Note: the PDK is modified. The flow below ran on IHP SG13G2 with a modified .lib file, in which the cells' delays, pin capacitances and power were randomly rescaled. The results are therefore not those of the original IHP SG13G2. The other PDK files (.lef, .gds, wire RC) are unchanged.

<file path="src/rtl/y86_alu_pkg.sv">
// y86_alu_pkg: shared constants for the Y86-64 execute-stage ALU.
// Latency: n/a (declarations only).
// Backpressure: n/a.
// Contents: word width, ALU function codes, condition-code bit indices, CC reset value.
package y86_alu_pkg;

  localparam int WORD_W = 64;

  // Function-select encoding carried on ALUfun.
  typedef enum logic [1:0] {
    ALU_ADD = 2'b00,
    ALU_SUB = 2'b01,
    ALU_AND = 2'b10,
    ALU_XOR = 2'b11
  } alu_fun_e;

  // Bit positions inside the 3-bit condition-code vector.
  localparam int CC_OF = 0;
  localparam int CC_SF = 1;
  localparam int CC_ZF = 2;

  // Reset CC matches a zero result: ZF set, SF and OF clear.
  localparam logic [2:0] CC_RESET = 3'b100;

endpackage

</file>
<file path="src/rtl/y86_alu_if.sv">
// y86_alu_if: operand/function inputs and registered result/flags of the execute-stage ALU.
// Latency: n/a (signal bundle only); result lags operands by one clock inside the ALU.
// Backpressure: none, no handshake; a new operation may be presented every cycle.
// Signals: ALUA/ALUB operands, ALUfun op select, valE result, CC = {ZF, SF, OF}.
interface y86_alu_if;

  logic [63:0] ALUA;
  logic [63:0] ALUB;
  logic [1:0]  ALUfun;
  logic [63:0] valE;
  logic [2:0]  CC;

  // Master: the decode/execute control that supplies operands and consumes results.
  modport master (
    output ALUA, ALUB, ALUfun,
    input  valE, CC
  );

  // Slave: the ALU itself.
  modport slave (
    input  ALUA, ALUB, ALUfun,
    output valE, CC
  );

endinterface

</file>
<file path="src/rtl/y86_alu_addsub.sv">
// y86_alu_addsub: 64-bit adder/subtractor producing the sum and the signed-overflow flag.
// Latency: combinational.
// Backpressure: none.
// Ports: a_i, b_i operands; sub_i selects A - B; sum_o result mod 2^64; ovf_o signed overflow.
module y86_alu_addsub
  import y86_alu_pkg::*;
(
  input  logic [WORD_W-1:0] a_i,
  input  logic [WORD_W-1:0] b_i,
  input  logic              sub_i,
  output logic [WORD_W-1:0] sum_o,
  output logic              ovf_o
);

  logic [WORD_W-1:0] b_eff;

  // Subtraction is A + ~B + 1; the carry-in rides on the low bit of the third addend.
  assign b_eff = sub_i ? ~b_i : b_i;
  assign sum_o = a_i + b_eff + {{(WORD_W-1){1'b0}}, sub_i};

  // Overflow when both addends share a sign that the sum does not. Using the
  // inverted B makes this one test cover both add and sub.
  assign ovf_o = (a_i[WORD_W-1] == b_eff[WORD_W-1]) &&
                 (sum_o[WORD_W-1] != a_i[WORD_W-1]);

endmodule

</file>
<file path="src/rtl/y86_alu.sv">
// y86_alu: Y86-64 execute-stage ALU (add/sub/and/xor) with OF/SF/ZF condition codes.
// Latency: 1 clock; valE and CC are registered and update on every rising edge.
// Backpressure: none; accepts a new operation every cycle, rst loads valE=0, CC=3'b100.
// Ports: clk, rst (sync, active high), alu (slave modport: ALUA, ALUB, ALUfun in; valE, CC out).
module y86_alu
  import y86_alu_pkg::*;
(
  input  logic      clk,
  input  logic      rst,
  y86_alu_if.slave  alu
);

  logic [WORD_W-1:0] sum;
  logic              ovf;
  logic [WORD_W-1:0] val_e_d;
  logic [WORD_W-1:0] val_e_q;
  logic              of_d;
  logic [2:0]        cc_d;
  logic [2:0]        cc_q;

  y86_alu_addsub u_addsub (
    .a_i   (alu.ALUA),
    .b_i   (alu.ALUB),
    .sub_i (alu.ALUfun == ALU_SUB),
    .sum_o (sum),
    .ovf_o (ovf)
  );

  always_comb begin
    val_e_d = sum;
    of_d    = 1'b0;
    case (alu.ALUfun)
      ALU_ADD,
      ALU_SUB: begin
        val_e_d = sum;
        of_d    = ovf;
      end
      ALU_AND: val_e_d = alu.ALUA & alu.ALUB;
      ALU_XOR: val_e_d = alu.ALUA ^ alu.ALUB;
      default: ;
    endcase
  end

  always_comb begin
    cc_d        = '0;
    cc_d[CC_OF] = of_d;
    cc_d[CC_SF] = val_e_d[WORD_W-1];
    cc_d[CC_ZF] = (val_e_d == '0);
  end

  always_ff @(posedge clk) begin
    if (rst) begin
      val_e_q <= '0;
      cc_q    <= CC_RESET;
    end else begin
      val_e_q <= val_e_d;
      cc_q    <= cc_d;
    end
  end

  assign alu.valE = val_e_q;
  assign alu.CC   = cc_q;

endmodule

</file>
<file path="src/flat_wrapper.sv">
// flat-port wrapper written by rule: the top's interface ports become plain ports
module y86_alu_flat import y86_alu_pkg::*;
  (clk, rst, alu_ALUA, alu_ALUB, alu_ALUfun, alu_valE, alu_CC);
  y86_alu_if alu_i ();
  input  logic clk;
  input  logic rst;
  input wire logic [$bits(alu_i.ALUA)-1:0] alu_ALUA;
  input wire logic [$bits(alu_i.ALUB)-1:0] alu_ALUB;
  input wire logic [$bits(alu_i.ALUfun)-1:0] alu_ALUfun;
  output wire logic [$bits(alu_i.valE)-1:0] alu_valE;
  output wire logic [$bits(alu_i.CC)-1:0] alu_CC;
  assign alu_i.ALUA = alu_ALUA;
  assign alu_i.ALUB = alu_ALUB;
  assign alu_i.ALUfun = alu_ALUfun;
  assign alu_valE = alu_i.valE;
  assign alu_CC = alu_i.CC;
  y86_alu u_core (.clk(clk), .rst(rst), .alu(alu_i));
endmodule
</file>
<file path="config.mk">
export PLATFORM = ihp-sg13g2
export DESIGN_NAME = y86_alu_flat
export DESIGN_NICKNAME = d
export VERILOG_FILES = /design/src/rtl/y86_alu_pkg.sv /design/src/rtl/y86_alu_if.sv /design/src/rtl/y86_alu_addsub.sv /design/src/rtl/y86_alu.sv /design/src/flat_wrapper.sv
export SDC_FILE = /design/constraint.sdc
export NUM_CORES = 1
export LEC_CHECK = 0
export BUFFER_PORTS_ARGS = -buffer_cell sg13g2_buf_2
export CAP_MARGIN = 20
export CORE_MARGIN = 20
export CORE_UTILIZATION = 35
export DETAILED_ROUTE_END_ITERATION = 16
export GPL_TIMING_DRIVEN = 0
export HOLD_SLACK_MARGIN = 0.03
export LIB_FILES = /design/modified/sg13g2_stdcell_typ_1p20V_25C.lib
export PLACE_DENSITY = 0.51
export SETUP_SLACK_MARGIN = 0.15
export SYNTH_ARGS = -nofsm -noshare
export SYNTH_HDL_FRONTEND = slang
export SYNTH_SLANG_ARGS = --single-unit
</file>
<file path="constraint.sdc">
create_clock -name clk -period 6.4 [get_ports clk]
set_input_delay 1.6 -clock clk [delete_from_list [all_inputs] [get_ports clk]]
set_output_delay 1.6 -clock clk [all_outputs]
set_load 0.005 [all_outputs]
</file>
<file path="ihp-sg13g2_excerpts/config.mk">
# Excerpt of ihp-sg13g2/config.mk
# The design's config.mk overrides what is set with ?=.
export DONT_USE_CELLS += \
sg13g2_lgcp_1 \
sg13g2_sighold \
sg13g2_slgcp_1 \
sg13g2_dfrbp_2
export MIN_ROUTING_LAYER    ?= Metal2
export MAX_ROUTING_LAYER    ?= Metal5
</file>
<file path="ihp-sg13g2_excerpts/tech.lef">
# Excerpt of ihp-sg13g2/lef/sg13g2_tech.lef
LAYER Metal1
  TYPE ROUTING ;
  DIRECTION HORIZONTAL ;
  PITCH 0.42 ;
  WIDTH 0.16 ;
END Metal1
LAYER Metal2
  TYPE ROUTING ;
  DIRECTION VERTICAL ;
  PITCH 0.48 ;
  WIDTH 0.20 ;
END Metal2
LAYER Metal3
  TYPE ROUTING ;
  DIRECTION HORIZONTAL ;
  PITCH 0.42 ;
  WIDTH 0.20 ;
END Metal3
LAYER Metal4
  TYPE ROUTING ;
  DIRECTION VERTICAL ;
  PITCH 0.48 ;
  WIDTH 0.20 ;
END Metal4
LAYER Metal5
  TYPE ROUTING ;
  DIRECTION HORIZONTAL ;
  PITCH 0.42 ;
  WIDTH 0.20 ;
END Metal5
# Excerpt of ihp-sg13g2/lef/sg13g2_stdcell.lef
SITE CoreSite
  CLASS CORE ;
  SIZE 0.48 BY 3.78 ;
END CoreSite
</file>
<file path="ihp-sg13g2_excerpts/setRC.tcl">
# Excerpt of ihp-sg13g2/setRC.tcl
# kohm/um and pF/um, for estimates until the routed wires are extracted.
set_layer_rc -layer Metal2 -resistance 2.53519E-03 -capacitance 1.69121E-04
set_layer_rc -layer Metal3 -resistance 1.54329E-03 -capacitance 1.82832E-04
set_layer_rc -layer Metal4 -resistance 6.31424E-04 -capacitance 1.66454E-04
set_layer_rc -layer Metal5 -resistance 6.84051E-04 -capacitance 8.57431E-05
set_wire_rc -signal -resistance 2.07259E-03 -capacitance 1.73072E-04
set_wire_rc -clock -resistance 2.48603E-03 -capacitance 1.44812E-04
</file>
<file path="ihp-sg13g2_excerpts/modified/cells.lib">
/* modified .lib (not the original values) */
/* An excerpt, not the whole library; the values are the modified ones that the flow read. Cells:
   for some kinds of gate, the type with the most instances after synthesis (run 1). Some cells of
   the worst setup path after layout (run 1) are included. Delay tables are given for some arcs of
   that path, cut to the rows and columns near its slews and loads. Where several tables fit an
   arc's edges, the slowest sets its delay; tables that set no delay on this path are left out. The
   other tables are samples, cut to their first index points. Everything else is left out. */
/* /design/modified/sg13g2_stdcell_typ_1p20V_25C.lib (modified) */
library (sg13g2_stdcell_typ_1p20V_25C) {
  delay_model : table_lookup;
  capacitive_load_unit (1,pf);
  leakage_power_unit : "1pW";
  time_unit : "1ns";
  voltage_unit : "1V";
  nom_voltage : 1.2;
  power_lut_template (POWER_7x7ds1) {
    variable_1 : input_transition_time;
    variable_2 : total_output_net_capacitance;
  }
  lu_table_template (TIMING_DELAY_7x7ds1) {
    variable_1 : input_net_transition;
    variable_2 : total_output_net_capacitance;
  }
  power_lut_template (passive_POWER_7x1ds1) {
    variable_1 : input_transition_time;
  }
  cell (sg13g2_a21oi_1) {
    area : 9.072;
    cell_leakage_power : 151.11;
    pin (Y) {
      direction : "output";
      function : "!((A1*A2)+B1)";
    }
    pin (A1) {
      direction : "input";
      capacitance : 0.00304406;
    }
    pin (A2) {
      direction : "input";
      capacitance : 0.00307998;
    }
    pin (B1) {
      direction : "input";
      capacitance : 0.00290707;
    }
  }
  cell (sg13g2_a221oi_1) {
    area : 14.5152;
    pin (Y) {
      direction : "output";
      function : "!((A1*A2)+(B1*B2)+C1)";
      timing () {
        related_pin : "B2";
        timing_sense : negative_unate;
        timing_type : combinational;
        when : "(A1 * !A2 * B1 * !C1)";
        cell_rise (TIMING_DELAY_7x7ds1) {
          index_1 ("0.0186, 0.0966, 0.174");
          index_2 ("0.001, 0.0234");
          values ( \
            "0.138463, 0.395901", \
            "0.175784, 0.435491", \
            "0.203161, 0.47" \
          );
        }
      }
    }
    pin (A1) {
      direction : "input";
      capacitance : 0.00299622;
    }
    pin (A2) {
      direction : "input";
      capacitance : 0.00303249;
    }
    pin (B1) {
      direction : "input";
      capacitance : 0.00295378;
    }
    pin (B2) {
      direction : "input";
      capacitance : 0.0030508;
    }
    pin (C1) {
      direction : "input";
      capacitance : 0.00288446;
    }
  }
  cell (sg13g2_and2_1) {
    area : 9.072;
    cell_leakage_power : 162.38;
    pin (X) {
      direction : "output";
      function : "(A*B)";
    }
    pin (A) {
      direction : "input";
      capacitance : 0.00193235;
    }
    pin (B) {
      direction : "input";
      capacitance : 0.00192745;
    }
  }
  cell (sg13g2_and4_1) {
    area : 14.5152;
    pin (X) {
      direction : "output";
      function : "(A*B*C*D)";
      timing () {
        related_pin : "D";
        timing_sense : positive_unate;
        timing_type : combinational;
        cell_rise (TIMING_DELAY_7x7ds1) {
          index_1 ("0.0186, 0.0966");
          index_2 ("0.001, 0.0234");
          values ( \
            "0.115925, 0.184687", \
            "0.139124, 0.208204" \
          );
        }
      }
    }
    pin (A) {
      direction : "input";
      capacitance : 0.00180103;
    }
    pin (B) {
      direction : "input";
      capacitance : 0.0018968;
    }
    pin (C) {
      direction : "input";
      capacitance : 0.0018933;
    }
    pin (D) {
      direction : "input";
      capacitance : 0.00189935;
    }
  }
  cell (sg13g2_and4_2) {
    area : 16.3296;
    pin (X) {
      direction : "output";
      function : "(A*B*C*D)";
      timing () {
        related_pin : "B";
        timing_sense : positive_unate;
        timing_type : combinational;
        cell_rise (TIMING_DELAY_7x7ds1) {
          index_1 ("0.0966, 0.174");
          index_2 ("0.001, 0.0468, 0.078");
          values ( \
            "0.155023, 0.237564, 0.277192", \
            "0.176837, 0.260313, 0.300023" \
          );
        }
      }
    }
    pin (A) {
      direction : "input";
      capacitance : 0.00180399;
    }
    pin (B) {
      direction : "input";
      capacitance : 0.00189436;
    }
    pin (C) {
      direction : "input";
      capacitance : 0.0018927;
    }
    pin (D) {
      direction : "input";
      capacitance : 0.0018978;
    }
  }
  cell (sg13g2_buf_1) {
    area : 7.2576;
    cell_leakage_power : 157.753;
    pin (X) {
      direction : "output";
      function : "A";
      internal_power () {
        related_pin : "A";
        rise_power (POWER_7x7ds1) {
          index_1 ("0.0186, 0.0966, 0.174");
          index_2 ("0.001, 0.0234");
          values ( \
            "0.00611443, 0.00655313", \
            "0.00582406, 0.00618365", \
            "0.00586471, 0.0061285" \
          );
        }
      }
    }
    pin (A) {
      direction : "input";
      capacitance : 0.00167491;
    }
  }
  cell (sg13g2_buf_4) {
    area : 14.5152;
    pin (X) {
      direction : "output";
      function : "A";
      timing () {
        related_pin : "A";
        timing_sense : positive_unate;
        timing_type : combinational;
        cell_fall (TIMING_DELAY_7x7ds1) {
          index_1 ("0.0186, 0.0966");
          index_2 ("0.001, 0.0936");
          values ( \
            "0.0505801, 0.102583", \
            "0.0808745, 0.133695" \
          );
        }
      }
    }
    pin (A) {
      direction : "input";
      capacitance : 0.00273959;
    }
  }
  cell (sg13g2_dfrbpq_1) {
    area : 48.9888;
    cell_leakage_power : 551.357;
    pin (Q) {
      direction : "output";
      function : "IQ";
      timing () {
        related_pin : "CLK";
        timing_sense : non_unate;
        timing_type : rising_edge;
        cell_rise (TIMING_DELAY_7x7ds1) {
          index_1 ("0.0186, 0.0966");
          index_2 ("0.001, 0.0234, 0.039");
          values ( \
            "0.131302, 0.186107, 0.222492", \
            "0.162862, 0.21815, 0.254633" \
          );
        }
      }
    }
    pin (CLK) {
      direction : "input";
      capacitance : 0.00271429;
      internal_power () {
        rise_power (passive_POWER_7x1ds1) {
          index_1 ("0.0186, 0.0966, 0.174");
          values ( \
            "0.0111573, 0.0107671, 0.0107938" \
          );
        }
      }
    }
    pin (D) {
      direction : "input";
      capacitance : 0.00139123;
    }
    pin (RESET_B) {
      direction : "input";
      capacitance : 0.00498493;
    }
    ff (IQ,IQN) {
      clear : "RESET_B'";
      clocked_on : "CLK";
      next_state : "D";
    }
  }
  cell (sg13g2_inv_1) {
    area : 5.4432;
    cell_leakage_power : 93.8748;
    pin (Y) {
      direction : "output";
      function : "!(A)";
      timing () {
        related_pin : "A";
        timing_sense : negative_unate;
        timing_type : combinational;
        cell_rise (TIMING_DELAY_7x7ds1) {
          index_1 ("0.0186, 0.0966, 0.174");
          index_2 ("0.001, 0.0234, 0.039");
          values ( \
            "0.0189195, 0.0781051, 0.117886", \
            "0.0366467, 0.117189, 0.158555", \
            "0.0455026, 0.148148, 0.194338" \
          );
        }
      }
    }
    pin (A) {
      direction : "input";
      capacitance : 0.00200722;
    }
  }
  cell (sg13g2_mux2_1) {
    area : 18.144;
    cell_leakage_power : 381.825;
    pin (X) {
      direction : "output";
      function : "(!S*A0)+(S*A1)";
      timing () {
        related_pin : "A0";
        timing_sense : positive_unate;
        timing_type : combinational;
        cell_rise (TIMING_DELAY_7x7ds1) {
          index_1 ("0.0186, 0.0966");
          index_2 ("0.001, 0.0234");
          values ( \
            "0.0692086, 0.131073", \
            "0.100319, 0.162475" \
          );
        }
      }
    }
    pin (A0) {
      direction : "input";
      capacitance : 0.0025303;
    }
    pin (A1) {
      direction : "input";
      capacitance : 0.002625;
    }
    pin (S) {
      direction : "input";
      capacitance : 0.00459578;
    }
  }
  cell (sg13g2_nand2_1) {
    area : 7.2576;
    cell_leakage_power : 116.994;
    pin (Y) {
      direction : "output";
      function : "!(A*B)";
    }
    pin (A) {
      direction : "input";
      capacitance : 0.00291479;
    }
    pin (B) {
      direction : "input";
      capacitance : 0.0030079;
    }
  }
  cell (sg13g2_nand4_1) {
    area : 10.8864;
    pin (Y) {
      direction : "output";
      function : "!(A*B*C*D)";
      timing () {
        related_pin : "C";
        timing_sense : negative_unate;
        timing_type : combinational;
        cell_fall (TIMING_DELAY_7x7ds1) {
          index_1 ("0.0186, 0.0966");
          index_2 ("0.001, 0.0234");
          values ( \
            "0.0934438, 0.303395", \
            "0.123711, 0.33878" \
          );
        }
      }
    }
    pin (A) {
      direction : "input";
      capacitance : 0.00289974;
    }
    pin (B) {
      direction : "input";
      capacitance : 0.00304044;
    }
    pin (C) {
      direction : "input";
      capacitance : 0.00305936;
    }
    pin (D) {
      direction : "input";
      capacitance : 0.00302933;
    }
  }
  cell (sg13g2_nor2_1) {
    area : 7.2576;
    cell_leakage_power : 111.117;
    pin (Y) {
      direction : "output";
      function : "!(A+B)";
    }
    pin (A) {
      direction : "input";
      capacitance : 0.00316231;
    }
    pin (B) {
      direction : "input";
      capacitance : 0.00303582;
    }
  }
  cell (sg13g2_nor4_1) {
    area : 10.8864;
    pin (Y) {
      direction : "output";
      function : "!(A+B+C+D)";
      timing () {
        related_pin : "A";
        timing_sense : negative_unate;
        timing_type : combinational;
        cell_rise (TIMING_DELAY_7x7ds1) {
          index_1 ("0.0966, 0.174, 0.3294");
          index_2 ("0.001, 0.0234, 0.039");
          values ( \
            "0.127045, 0.367806, 0.533254", \
            "0.142211, 0.385184, 0.55096", \
            "0.162918, 0.415942, 0.582247" \
          );
        }
      }
    }
    pin (A) {
      direction : "input";
      capacitance : 0.00310622;
    }
    pin (B) {
      direction : "input";
      capacitance : 0.00312312;
    }
    pin (C) {
      direction : "input";
      capacitance : 0.00309122;
    }
    pin (D) {
      direction : "input";
      capacitance : 0.00294589;
    }
  }
  cell (sg13g2_o21ai_1) {
    area : 9.072;
    cell_leakage_power : 184.894;
    pin (Y) {
      direction : "output";
      function : "!((A1+A2)*B1)";
      timing () {
        related_pin : "A1";
        timing_sense : negative_unate;
        timing_type : combinational;
        cell_rise (TIMING_DELAY_7x7ds1) {
          index_1 ("0.0186, 0.0966");
          index_2 ("0.001, 0.0234");
          values ( \
            "0.0701836, 0.234808", \
            "0.100116, 0.268834" \
          );
        }
      }
    }
    pin (A1) {
      direction : "input";
      capacitance : 0.00310183;
    }
    pin (A2) {
      direction : "input";
      capacitance : 0.00307335;
    }
    pin (B1) {
      direction : "input";
      capacitance : 0.00295286;
    }
  }
  cell (sg13g2_or2_1) {
    area : 9.072;
    cell_leakage_power : 195.321;
    pin (X) {
      direction : "output";
      function : "(A+B)";
      timing () {
        related_pin : "A";
        timing_sense : positive_unate;
        timing_type : combinational;
        cell_rise (TIMING_DELAY_7x7ds1) {
          index_1 ("0.0186, 0.0966");
          index_2 ("0.001, 0.0234");
          values ( \
            "0.0552394, 0.119894", \
            "0.0916598, 0.156827" \
          );
        }
      }
    }
    pin (A) {
      direction : "input";
      capacitance : 0.00192563;
    }
    pin (B) {
      direction : "input";
      capacitance : 0.00179175;
    }
  }
  cell (sg13g2_tiehi) {
    area : 7.2576;
    cell_leakage_power : 105.68;
    pin (L_HI) {
      direction : "output";
      function : "1";
    }
  }
  cell (sg13g2_xnor2_1) {
    area : 14.5152;
    cell_leakage_power : 327.209;
    pin (Y) {
      direction : "output";
      function : "!(A^B)";
      timing () {
        related_pin : "A";
        timing_sense : non_unate;
        timing_type : combinational;
        cell_rise (TIMING_DELAY_7x7ds1) {
          index_1 ("0.0186, 0.0966");
          index_2 ("0.001, 0.0234");
          values ( \
            "0.0456927, 0.156589", \
            "0.0688278, 0.18361" \
          );
        }
      }
      internal_power () {
        related_pin : "B";
        rise_power (POWER_7x7ds1) {
          index_1 ("0.0186, 0.0966");
          index_2 ("0.001, 0.0234, 0.039");
          values ( \
            "0.0112161, 0.0111695, 0.010915", \
            "0.0107406, 0.0109629, 0.0109089" \
          );
        }
      }
    }
    pin (A) {
      direction : "input";
      capacitance : 0.0037666;
    }
    pin (B) {
      direction : "input";
      capacitance : 0.00340917;
    }
  }
}
</file>
Results with the modified .lib:
======== Yosys cells after proc, flatten, opt, wreduce, memory -nomap -nowiden ========
Index checks and enable logic that the tools add are counted.
cells by class
  $add $sub $neg .......................... 2
  equal/unequal tests ..................... 5
  multiplexer cells ....................... 2
  bitwise gates (word level) .............. 4
  reductions and logical operators ........ 5
operators by type and width
  kind                                            count
  one-hot mux 64 bit (3 select lines)             1
  adder 64 x 1 -> 64 bit                          1
  adder 64 bit                                    1
  AND 64 bit                                      1
  zero test 64 bit                                1
  2-to-1 mux 64 bit                               1
  NOT 64 bit                                      1
  XOR 64 bit                                      1
  == test 2 bit (second input constant)           2
  OR reduction 2 bit                              2
  == test 2 x 1 -> 1 bit (second input constant)  1
  zero test 2 bit                                 1
  == test 1 bit                                   1
  logical AND 1 bit                               1
  != test 1 bit                                   1
  NOT 1 bit                                       1
storage, ports and cells
  register bits after elaboration ......... 67
  word-level logic and storage cells ...... 21

======== Longest topological paths before layout ========
Gate-level depths: netlist (run 1).
  depth after elaboration ................. 6
  gate-level depth with buffers ........... 33
  gate-level depth less buffers ........... 19

======== Hierarchy ========
Synthesis (run 1) repeated with hierarchy kept, for this count alone.
unflattened totals
  cell total of the unflattened synthesis .. 2015
  area total of the unflattened synthesis .. 23317.0 µm²
modules (own cells, without submodules)
  module          instances  cells each  area each (µm²)  sequential area each (µm²)
  y86_alu_addsub  1          1570        15814.5          0.0
  y86_alu         1          445         7502.5           3233.3

======== Least setup slack after synthesis (run 1) ========
No wires, ideal clock.
  kind .................................... in2reg
  start ................................... in alu_ALUfun[1]
  end ..................................... reg u_core.cc_q[2] (netlist: u_core.alu.CC[2])
  library setup time ...................... 0.100 ns
  data arrival time ....................... 4.592 ns
  data required time ...................... 6.300 ns
  slack ................................... 1.707 ns
  stages on the path ...................... 28
  buffers on the path ..................... 9
  path through ............................ buf_8 -> nand2b_2 -> buf_8 -> buf_16 -> buf_16 -> buf_8 -> buf_8 -> buf_8 -> buf_4 -> nor3_1 -> nand2b_1 -> nand4_1 -> a21o_1 -> a21o_1 -> buf_2 -> nand2_1 -> mux2_1 -> a221oi_1 -> and4_1 -> and4_1 -> and4_1 -> nand4_1 -> nor4_1 -> and4_1 -> nand4_1 -> nor4_1 -> and4_1 -> a21o_1
on the way
  cells in the longest elaborated chain, start to end .. 6
  elaborated cells on any way between the ends .. 10
  those cells by class .................... 2 x add/sub; 3 x eq/ne; 2 x mux; 3 x reduce/logical
ends and longest elaborated chain
  element                                  line                          text
  start: declaration                       flat_wrapper.sv:9             input wire logic [$bits(alu_i.ALUfun)-1:0] alu_ALUfun;
  == test 2 x 1 -> 1 bit                   y86_alu.sv:24, y86_alu.sv:32
  2-to-1 mux 64 bit                        y86_alu_addsub.sv:18          assign b_eff = sub_i ? ~b_i : b_i;
  adder 64 bit                             y86_alu_addsub.sv:19          assign sum_o = a_i + b_eff + {{(WORD_W-1){1'b0}}, sub_i};
  adder 64 x 1 -> 64 bit                   y86_alu_addsub.sv:19
  one-hot mux 64 bit (3 select lines) (*)  y86_alu.sv:32                 case (alu.ALUfun)
  zero test 64 bit (*)                     y86_alu.sv:48                 cc_d[CC_ZF] = (val_e_d == '0);
  end signal: assignment                   y86_alu.sv:54                 cc_q <= CC_RESET;
  end signal: assignment                   y86_alu.sv:57                 cc_q <= cc_d;
  end: declaration                         y86_alu.sv:19                 logic [2:0] cc_q;
Mark *: on every way between the ends. The rest lies on a longest branch, timed or not.
A chain may end at the register's enable or synchronous reset.

======== Final worst setup path (run 1) ========
Ends and elaborated chain as after synthesis.

======== Use of the excerpt's cells after synthesis (run 1) ========
instances and area
  cell type                      count  area (µm²)
  buf_1                          251    1821.7
  nor2_1                         220    1596.7
  nand2_1                        188    1364.4
  o21ai_1                        185    1678.3
  a21oi_1                        174    1578.5
  xnor2_1                        151    2191.8
  inv_1                          103    560.6
  mux2_1                         77     1397.1
  and2_1                         77     698.5
  dfrbpq_1                       66     3233.3
  a221oi_1                       57     827.4
  nand4_1                        51     555.2
  or2_1                          37     335.7
  nor4_1                         24     261.3
  and4_1                         18     261.3
  buf_4                          14     203.2
  tiehi                          1      7.3
  types not in the excerpt (21)  633    7143.7
  all cells                      2327   25715.9

======== Worst setup path after layout (run 1), arc by arc ========
Loads are pin plus wire capacitance. Wire resistance can move a delay away from a plain table lookup.
launch
  kind .................................... in2reg
  input arrival ........................... 1.6000 ns
arcs
  cell type        timing arc  edge in and out  input wire delay (ns)  input transition (ns)  fanout  load (pF)  cell delay (ns)  arrival at the output (ns)
  buf_8            A -> X      fall -> fall     0.0001                 0.0002                 3       0.0301     0.0519           1.6520
  buf_16           A -> X      fall -> fall     0.0011                 0.0207                 3       0.0398     0.0573           1.7104
  buf_4            A -> X      fall -> fall     0.0000                 0.0188                 8       0.0818     0.0938           1.8042
  nor2b_2          A -> Y      fall -> rise     0.0002                 0.0629                 1       0.0071     0.0554           1.8598
  buf_8            A -> X      rise -> rise     0.0000                 0.0480                 6       0.0521     0.0728           1.9327
  buf_8            A -> X      rise -> rise     0.0006                 0.0314                 3       0.0538     0.0657           1.9990
  buf_4            A -> X      rise -> rise     0.0010                 0.0316                 8       0.0864     0.1190           2.1190
  buf_8            A -> X      rise -> rise     0.0005                 0.0815                 3       0.0518     0.0852           2.2046
  buf_4            A -> X      rise -> rise     0.0006                 0.0323                 8       0.0971     0.1260           2.3312
  buf_8            A -> X      rise -> rise     0.0010                 0.0874                 3       0.0450     0.0857           2.4179
  buf_4            A -> X      rise -> rise     0.0006                 0.0300                 8       0.0919     0.1209           2.5394
  buf_4            A -> X      rise -> rise     0.0006                 0.0862                 3       0.0439     0.1144           2.6544
  [13 not listed]  -           -                -                      -                      -       -          -                -
  a221oi_1         B2 -> Y     fall -> rise     0.0001                 0.1469                 1       0.0025     0.2109           4.2608
  buf_2            A -> X      rise -> rise     0.0000                 0.1414                 2       0.0109     0.0997           4.3605
  and4_1           A -> X      rise -> rise     0.0002                 0.0307                 1       0.0040     0.1075           4.4682
  and4_1           D -> X      rise -> rise     0.0000                 0.0358                 1       0.0171     0.1703           4.6385
  and4_1           B -> X      rise -> rise     0.0005                 0.0809                 1       0.0123     0.1603           4.7993
  nand4_1          D -> Y      rise -> fall     0.0002                 0.0650                 1       0.0170     0.2676           5.0671
  nor4_1           A -> Y      fall -> rise     0.0005                 0.2703                 1       0.0052     0.2017           5.2694
  and4_2           B -> X      rise -> rise     0.0001                 0.1488                 1       0.0204     0.2048           5.4742
  nand4_1          C -> Y      rise -> fall     0.0007                 0.0693                 1       0.0126     0.2233           5.6981
  nor4_2           D -> Y      fall -> rise     0.0003                 0.2092                 1       0.0127     0.1670           5.8655
  and4_1           A -> X      rise -> rise     0.0002                 0.1629                 1       0.0090     0.1618           6.0275
  a21o_1           A2 -> X     rise -> rise     0.0002                 0.0513                 1       0.0032     0.1363           6.1640
end of the path
  data arrival time ....................... 6.1640 ns
  data required time ...................... 6.5187 ns
  slack ................................... 0.3547 ns

Results with the modified .lib:
==> results of run 1 <==
state kept, by name, summed over array words and instances (netlist names):
register	flops
u_core.alu.valE	63
u_core.alu.CC	3
critical path, delay by kind of cell:
kind | cells | cell delay (ns)
buffers and inverters | 19 | 1.86
XOR/XNOR | 1 | 0.10
AND/OR/NAND/NOR | 13 | 2.04
AO/OA/AOI/OAI | 4 | 0.54
timing repair:
item,in CTS,in global routing
gates resized for setup,52,23
setup endpoints to repair,25,1
setup buffers,17,15
hold endpoints to repair,0,0
pin swaps,16,20
cloned,0,0
metal layers:
| metal | GRT usage, % | vias to the layer above | wire, um |
|---|---|---|---|
| Metal2 | 29.2 | 8539 | 43800 |
| Metal5 | 0 | - | 315 |
| Metal1 | - | 8638 | - |
| Metal4 | 1.36 | 31 | 8230 |
| Metal3 | 20.8 | 911 | 43700 |
cell type report:
| class | count | area, um2 | share of cell area, % |
|---|---|---|---|
| multi-input cells | 1846 | 19200 | 64.9 |
| flip-flops and latches | 66 | 3230 | 10.9 |
| plain buffers | 311 | 2800 | 9.47 |
| repair buffers | 274 | 2350 | 7.93 |
| clock buffers | 31 | 953 | 3.22 |
| inverters | 103 | 561 | 1.90 |
| tie cells | 66 | 479 | 1.62 |
logic make-up (layout without fill, tap and decap cells):
kind of cell    count (synthesis)  count (layout)
simple gates                  990             990
compound gates                553             553
buf+inv                       414             719
xor+xnor                      225             225
mux                            78              78
flops                          66              66
other cells                     1              66
final timing paths:
check | end | cells after the start
setup / recovery | u_core.alu.CC[2] | 37
hold / removal | u_core.alu.CC[0] | 3
per-stage QoR:
stage | instance area (um2) | setup TNS [ns] | util, %
floorplan | 26200 | 0 | -
CTS | 29400 | 0 | 40.4
global placement | 26800 | 0 | 36.9
finish | 29600 | 0 | 40.7
detailed placement | 28100 | -11.55 | 38.6
global route | 29600 | 0 | 40.7
cell usage after synthesis, types with 2 or more instances:
cell type | n | area share, %
and4_1 | 18 | 1.0
or3_1 | 29 | 1.4
buf_4 | 14 | 0.79
dfrbpq_1 | 66 | 13
and3_1 | 14 | 0.69
buf_16 | 4 | 0.71
nor3_1 | 88 | 3.1
mux2_1 | 77 | 5.4
nor2b_1 | 76 | 2.7
a22oi_1 | 85 | 3.6
xor2_1 | 74 | 4.2
nand3_1 | 81 | 2.9
nor4_1 | 24 | 1.0
nand3b_1 | 17 | 0.84
and2_1 | 77 | 2.7
or2_1 | 37 | 1.3
a21o_1 | 41 | 2.0
a21oi_1 | 174 | 6.1
o21ai_1 | 185 | 6.5
xnor2_1 | 151 | 8.5
buf_8 | 12 | 1.1
nand2b_1 | 53 | 1.9
nand2_2 | 2 | 0.085
a21oi_2 | 9 | 0.51
inv_1 | 103 | 2.2
nor2_1 | 220 | 6.2
buf_1 | 251 | 7.1
nand2_1 | 188 | 5.3
nand4_1 | 51 | 2.2
a221oi_1 | 57 | 3.2
or4_1 | 12 | 0.68
buf_2 | 30 | 1.1
a21o_2 | 2 | 0.11
power by group through the flow:
| stage | logic (W) | registers, W | clock network [W] |
|---|---|---|---|
| floorplan | 0.000643 | 0.000634 | 0 |
| global placement | 0.000875 | 0.000632 | 0 |
| detailed placement | 0.000926 | 0.000632 | 0 |
| CTS | 0.000945 | 0.000628 | 0.000666 |
| global route | 0.00105 | 0.000630 | 0.000689 |
| finish | 0.000968 | 0.000628 | 0.000651 |
==> summary.txt, run 1 <==
Die
  • Die X: 311 um
  • Num tapcells: 0
  • Die span in y: 311 um
  • Die area: 96800 um2
  • Initial Util: 35.4%
  • Num ports: 199
  • Row cnt: 71
  • Core outline area: 72700 um2

Power
  • Logic gate share of total power: 43.1%
  • Lkg Pwr: 4910 nW
  • Sw frac: 31.3%
  • Total power: 0.00225 W
  • Internal power: 0.00154 W
  • Clk pwr share: 29.0%
  • Psw: 0.000703 W
  • PwrDens: 76.0 nW/um2
  • Flop pwr share: 27.9%
  • Worst VDD drop: 3.27 mV

Synthesis
  • Mapped Cells: 2327
  • Yosys reg bits: 66
  • YS warnings: 1
  • Mux cell area share after synthesis: 5.51%
  • XOR/XNOR Fraction of Synth Area: 12.7%
  • Post-synth top flop: dfrbpq_1
  • Largest family of logic cells by synthesized area: simple AND/OR/NAND/NOR gates
  • Post-synthesis simple-gate area fraction: 34.2%
  • Compound-Gate Fraction of Synth Area: 22.1%
  • Mapped cell area: 25700 um2
  • Unique masters post-synth: 38
  • Register area share after synthesis: 12.6%
  • Synthesized area per cell: 11.1 um2

Global route
  • Initial antenna violation count: 0
  • Vias in the first global route: 16800
  • First-pass GRT wire length: 135000 um
  • GRT Total Usage: 12.6%
  • Largest net degree at the start of global routing: 17
  • GRT overflow: 0

Clocking
  • Reg clk slew, reported paths: 0.02 ns
  • Hold-fix buffers, CTS: 0
  • Number of buffers created by CTS: 17
  • CTS HTree Levels: 4
  • Root buf cell: buf_8
  • CTS tree: built
  • CTS max path bufs: 2
  • CTS sink count: 66

Place
  • Cell Count Post-Placement: 2634
  • PortBufs: 70
  • Pre-CTS setup slack: -1.68 ns
  • Placer congestion estimate: 0.529
  • Detailed Place HPWL: 79400 um

Timing
  • Setup WS post-layout: 0.355 ns
  • Pins over their fanout limit: 1
  • Fmax: 165 MHz
  • Final Hold Vio Count: 0
  • Final setup vio count: 0
  • Final min period: 6.05 ns
  • Relative slew slack: 76.4%
  • Slew Limit Fails: 0
  • Fin crit share: 94.5%
  • RSZ-0062 raised after global routing: no
  • WHS: 1.58 ns
  • Worst slew pin tran: 0.591 ns

Critical path
  • CP arrival: 6.16 ns
  • Crit. End Element: register
  • Crit path top cell by count: buf_4
  • CP Class: in2reg
  • Worst-path maximum fanout: 8
  • Max incr delay on CP: 0.27 ns
  • Critical Path RT: 6.52 ns
  • Highest-delay cell along the critical path: nand4_1
  • Worst setup SP type: input port
  • Setup crit start: alu_ALUfun[1]

Hold path
  • Worst hold start: rst
  • Min-Delay Path Class: in2reg

Drt
  • Wirelength per Cell: 35.6 um
  • DRC viols: 0
  • Initial drt markers: 1442
  • Detailed Route WL: 96100 um
  • First-pass iteration count of the detailed router: 5
  • Antenna-violating nets left: 0
  • Via count: 18100
  • Via/cell ratio: 6.72

Job
  • Max Cap Viol: 0

Final layout
  • Commonest non-fill, non-tap cell in the layout: buf_1
  • Layout Cells excl Fill: 2697
  • Syn-to-layout area delta: 15.0%
  • Fillers: 4932
  • Most frequent cells in the layout: buf_1, nor2_1, nand2_1, o21ai_1, a21oi_1
  • ANT cells: 0
  • Final #Nets: 2817
  • Share of layout cells above drive strength 1: 8.82%

Outcome
  • Status: finished with violations
  • Failing checks: fanout limit
Note: power is estimated with default switching activity, not from simulation.
==> inputs of run 2 (changes only) <==
--- a/config.mk
+++ b/config.mk
@@ -9,6 +9,8 @@
 export CAP_MARGIN = 20
 export CORE_MARGIN = 20
 export CORE_UTILIZATION = 35
+export CTS_BUF_LIST = sg13g2_buf_2
+export CTS_CLUSTER_SIZE = 4
 export DETAILED_ROUTE_END_ITERATION = 16
 export GPL_TIMING_DRIVEN = 0
 export HOLD_SLACK_MARGIN = 0.03
==> constraint.sdc (replaced) <==
create_clock -name clk -period 6.4 [get_ports clk]
set_input_delay 0.96 -clock clk [delete_from_list [all_inputs] [get_ports clk]]
set_output_delay 0.96 -clock clk [all_outputs]
set_load 0.005 [all_outputs]
Results with the modified .lib:
==> run 2 against run 1 <==
Against the previous run:
- the flow still finishes with violations (fanout limit)
- via count shrank 0.42%
- total power shrank 21%
- critical path depth shrank 10
- die area is the same
- routed wire length shrank 0.48%
- final cell count shrank 0.85%
- highest routed layer unchanged
- global-route usage is essentially flat
- combinational power shrank 2%
- first-iteration DRC count grew 5.7%
- core utilization shrank 1.6 points
- clock power shrank 70%
==> summary.txt, run 2 (synthesis gave the netlist of run 1 again) <==
Outcome
  • Status: finished with violations
  • Failing checks: fanout limit

Global route
  • Initial antenna violation count: 1
  • Largest net degree at the start of global routing: 17
  • First-pass GRT wire length: 135000 um
  • GRT Total Usage: 12.6%
  • GRT overflow: 0
  • Vias in the first global route: 16800

Clocking
  • Hold-fix buffers, CTS: 0
  • CTS HTree Levels: 4
  • Number of buffers created by CTS: 17
  • Root buf cell: buf_2
  • CTS tree: built
  • CTS sink count: 66
  • Reg clk slew, reported paths: 0.04 ns
  • CTS max path bufs: 2

Die
  • Die span in y: 311 um
  • Die area: 96800 um2
  • Initial Util: 35.4%
  • Num ports: 199
  • Die X: 311 um
  • Core outline area: 72700 um2
  • Num tapcells: 0
  • Row cnt: 71

Hold path
  • Min-Delay Path Class: in2reg
  • Worst hold start: rst
  • WHS Endpoint: u_core.alu.CC[0]
  • Hold Path Depth: 3

Timing
  • Relative slew slack: 69.3%
  • Fmax: 164 MHz
  • Final min period: 6.08 ns
  • Final Hold Vio Count: 0
  • Fin crit share: 95.0%
  • Pins over their fanout limit: 1
  • RSZ-0062 raised after global routing: no
  • Worst slew pin tran: 0.769 ns
  • Final setup vio count: 0
  • Slew Limit Fails: 0

Power
  • Lkg Pwr: 5000 nW
  • Worst VDD drop: 1.38 mV
  • PwrDens: 62.2 nW/um2

Place
  • Placer congestion estimate: 0.529
  • Detailed Place HPWL: 79400 um
  • Dpl cell area: 28100 um2
  • PortBufs: 70
  • Cell Count Post-Placement: 2634

Critical path
  • Crit path top cell by count: buf_1
  • CP Class: in2reg
  • CP arrival: 6.29 ns
  • Crit. End Element: register
  • Critical Path RT: 6.61 ns
  • Worst setup SP type: input port
  • Worst-path maximum fanout: 8
  • Highest-delay cell along the critical path: a221oi_1
  • Max incr delay on CP: 0.63 ns

Drt
  • Via count: 18000
  • Detailed Route WL: 95600 um
  • First-pass iteration count of the detailed router: 5
  • DRC viols: 0
  • Via/cell ratio: 6.75
  • Initial drt markers: 1524
  • Antenna-violating nets left: 0
  • Wirelength per Cell: 35.8 um

Final layout
  • Commonest non-fill, non-tap cell in the layout: buf_1
  • Layout Cells excl Fill: 2674
  • Storage cell area: 3230 um2
  • Final #Nets: 2794
  • ANT cells: 0
  • Fin util: 39.1%
  • Fillers: 4999
  • Most frequent cells in the layout: buf_1, nor2_1, nand2_1, o21ai_1, a21oi_1
  • Multi-input gate area: 19200 um2
  • Share of layout cells above drive strength 1: 7.14%
  • Syn-to-layout area delta: 10.6%
  • Number of flip-flops in the largest register: 63
  • Design area: 28400 um2

Job
  • Max Cap Viol: 0
-- run 2: cell count changes in the layout (fill, tap and decap cells not counted), moves of 2 or more --
cell	before	now
buf_8	19	12
buf_2	127	139
nor3_1	86	88
buf_16	20	4
buf_1	405	408
buf_4	45	16
a21oi_2	12	9
nor3_2	2	0
a21oi_1	171	174
inv_1	103	117
-- run 2: final cells by class --
class / instances / area share (%)
Multi-Input combinational cell: 1846 / 67.4
Sequential cell: 66 / 11.4
Buffer: 311 / 9.71
Timing Repair Buffer: 251 / 7.04
Inverter: 103 / 1.97
Tie cell: 66 / 1.68
Clock buffer: 17 / 0.542
Clock inverter: 14 / 0.268
-- run 2: timing repair --
item                                    CTS  global route
resized for setup                        15            10
endpoints found under the setup margin    1             1
pin swaps                                 5             5
setup buffers                             8             1
hold endpoints to repair                  0             0
-- run 2: how the worst max path moves through the flow --
stage                   from                to  slack, ns  cells after the start
2_1_floorplan  alu_ALUfun[1]  u_core.alu.CC[2]       2.35                     28
3_3_place_gp   alu_ALUfun[1]  u_core.alu.CC[2]       0.70                     28
3_5_place_dp   alu_ALUfun[1]  u_core.alu.CC[2]      -1.04                     38
4_1_cts        alu_ALUfun[1]  u_core.alu.CC[2]       0.18                     40
5_1_grt        alu_ALUfun[1]  u_core.alu.CC[2]       0.17                     40
6_report       alu_ALUfun[0]  u_core.alu.CC[2]       0.32                     27
-- run 2: routing by layer --
metal   wire (um)  up-vias  GRT usage, %
Metal1          -     8574             -
Metal2      43200     8542          29.3
Metal3      43800      902          20.6
Metal4       8440       24          1.39
Metal5        168        -             0
-- run 2: power breakdown --
group / switching [W] / internal [W]
combinational: 0.000530 / 0.000422
clock: 0.000125 / 0.0000643
sequential: 0.00000561 / 0.000617
total: 0.000660 / 0.00110
-- run 2: critical path, delay by kind of cell --
family / cells / cell delay (ns)
AO/OA/AOI/OAI: 3 / 0.83
buffers and inverters: 17 / 3.30
AND/OR/NAND/NOR: 7 / 1.17
-- run 2: metrics by stage --
stage / worst slack, ns / total power, W / TNS, ns / hold slack [ns]
floorplan: 2.35 / 0.00128 / 0 / 1.09
global placement: 0.696 / 0.00151 / 0 / 1.14
detailed placement: -1.04 / 0.00156 / -1.08 / 1.14
CTS: 0.177 / 0.00176 / 0 / 0.796
global route: 0.167 / 0.00188 / 0 / 0.771
finish: 0.318 / 0.00177 / 0 / 0.854
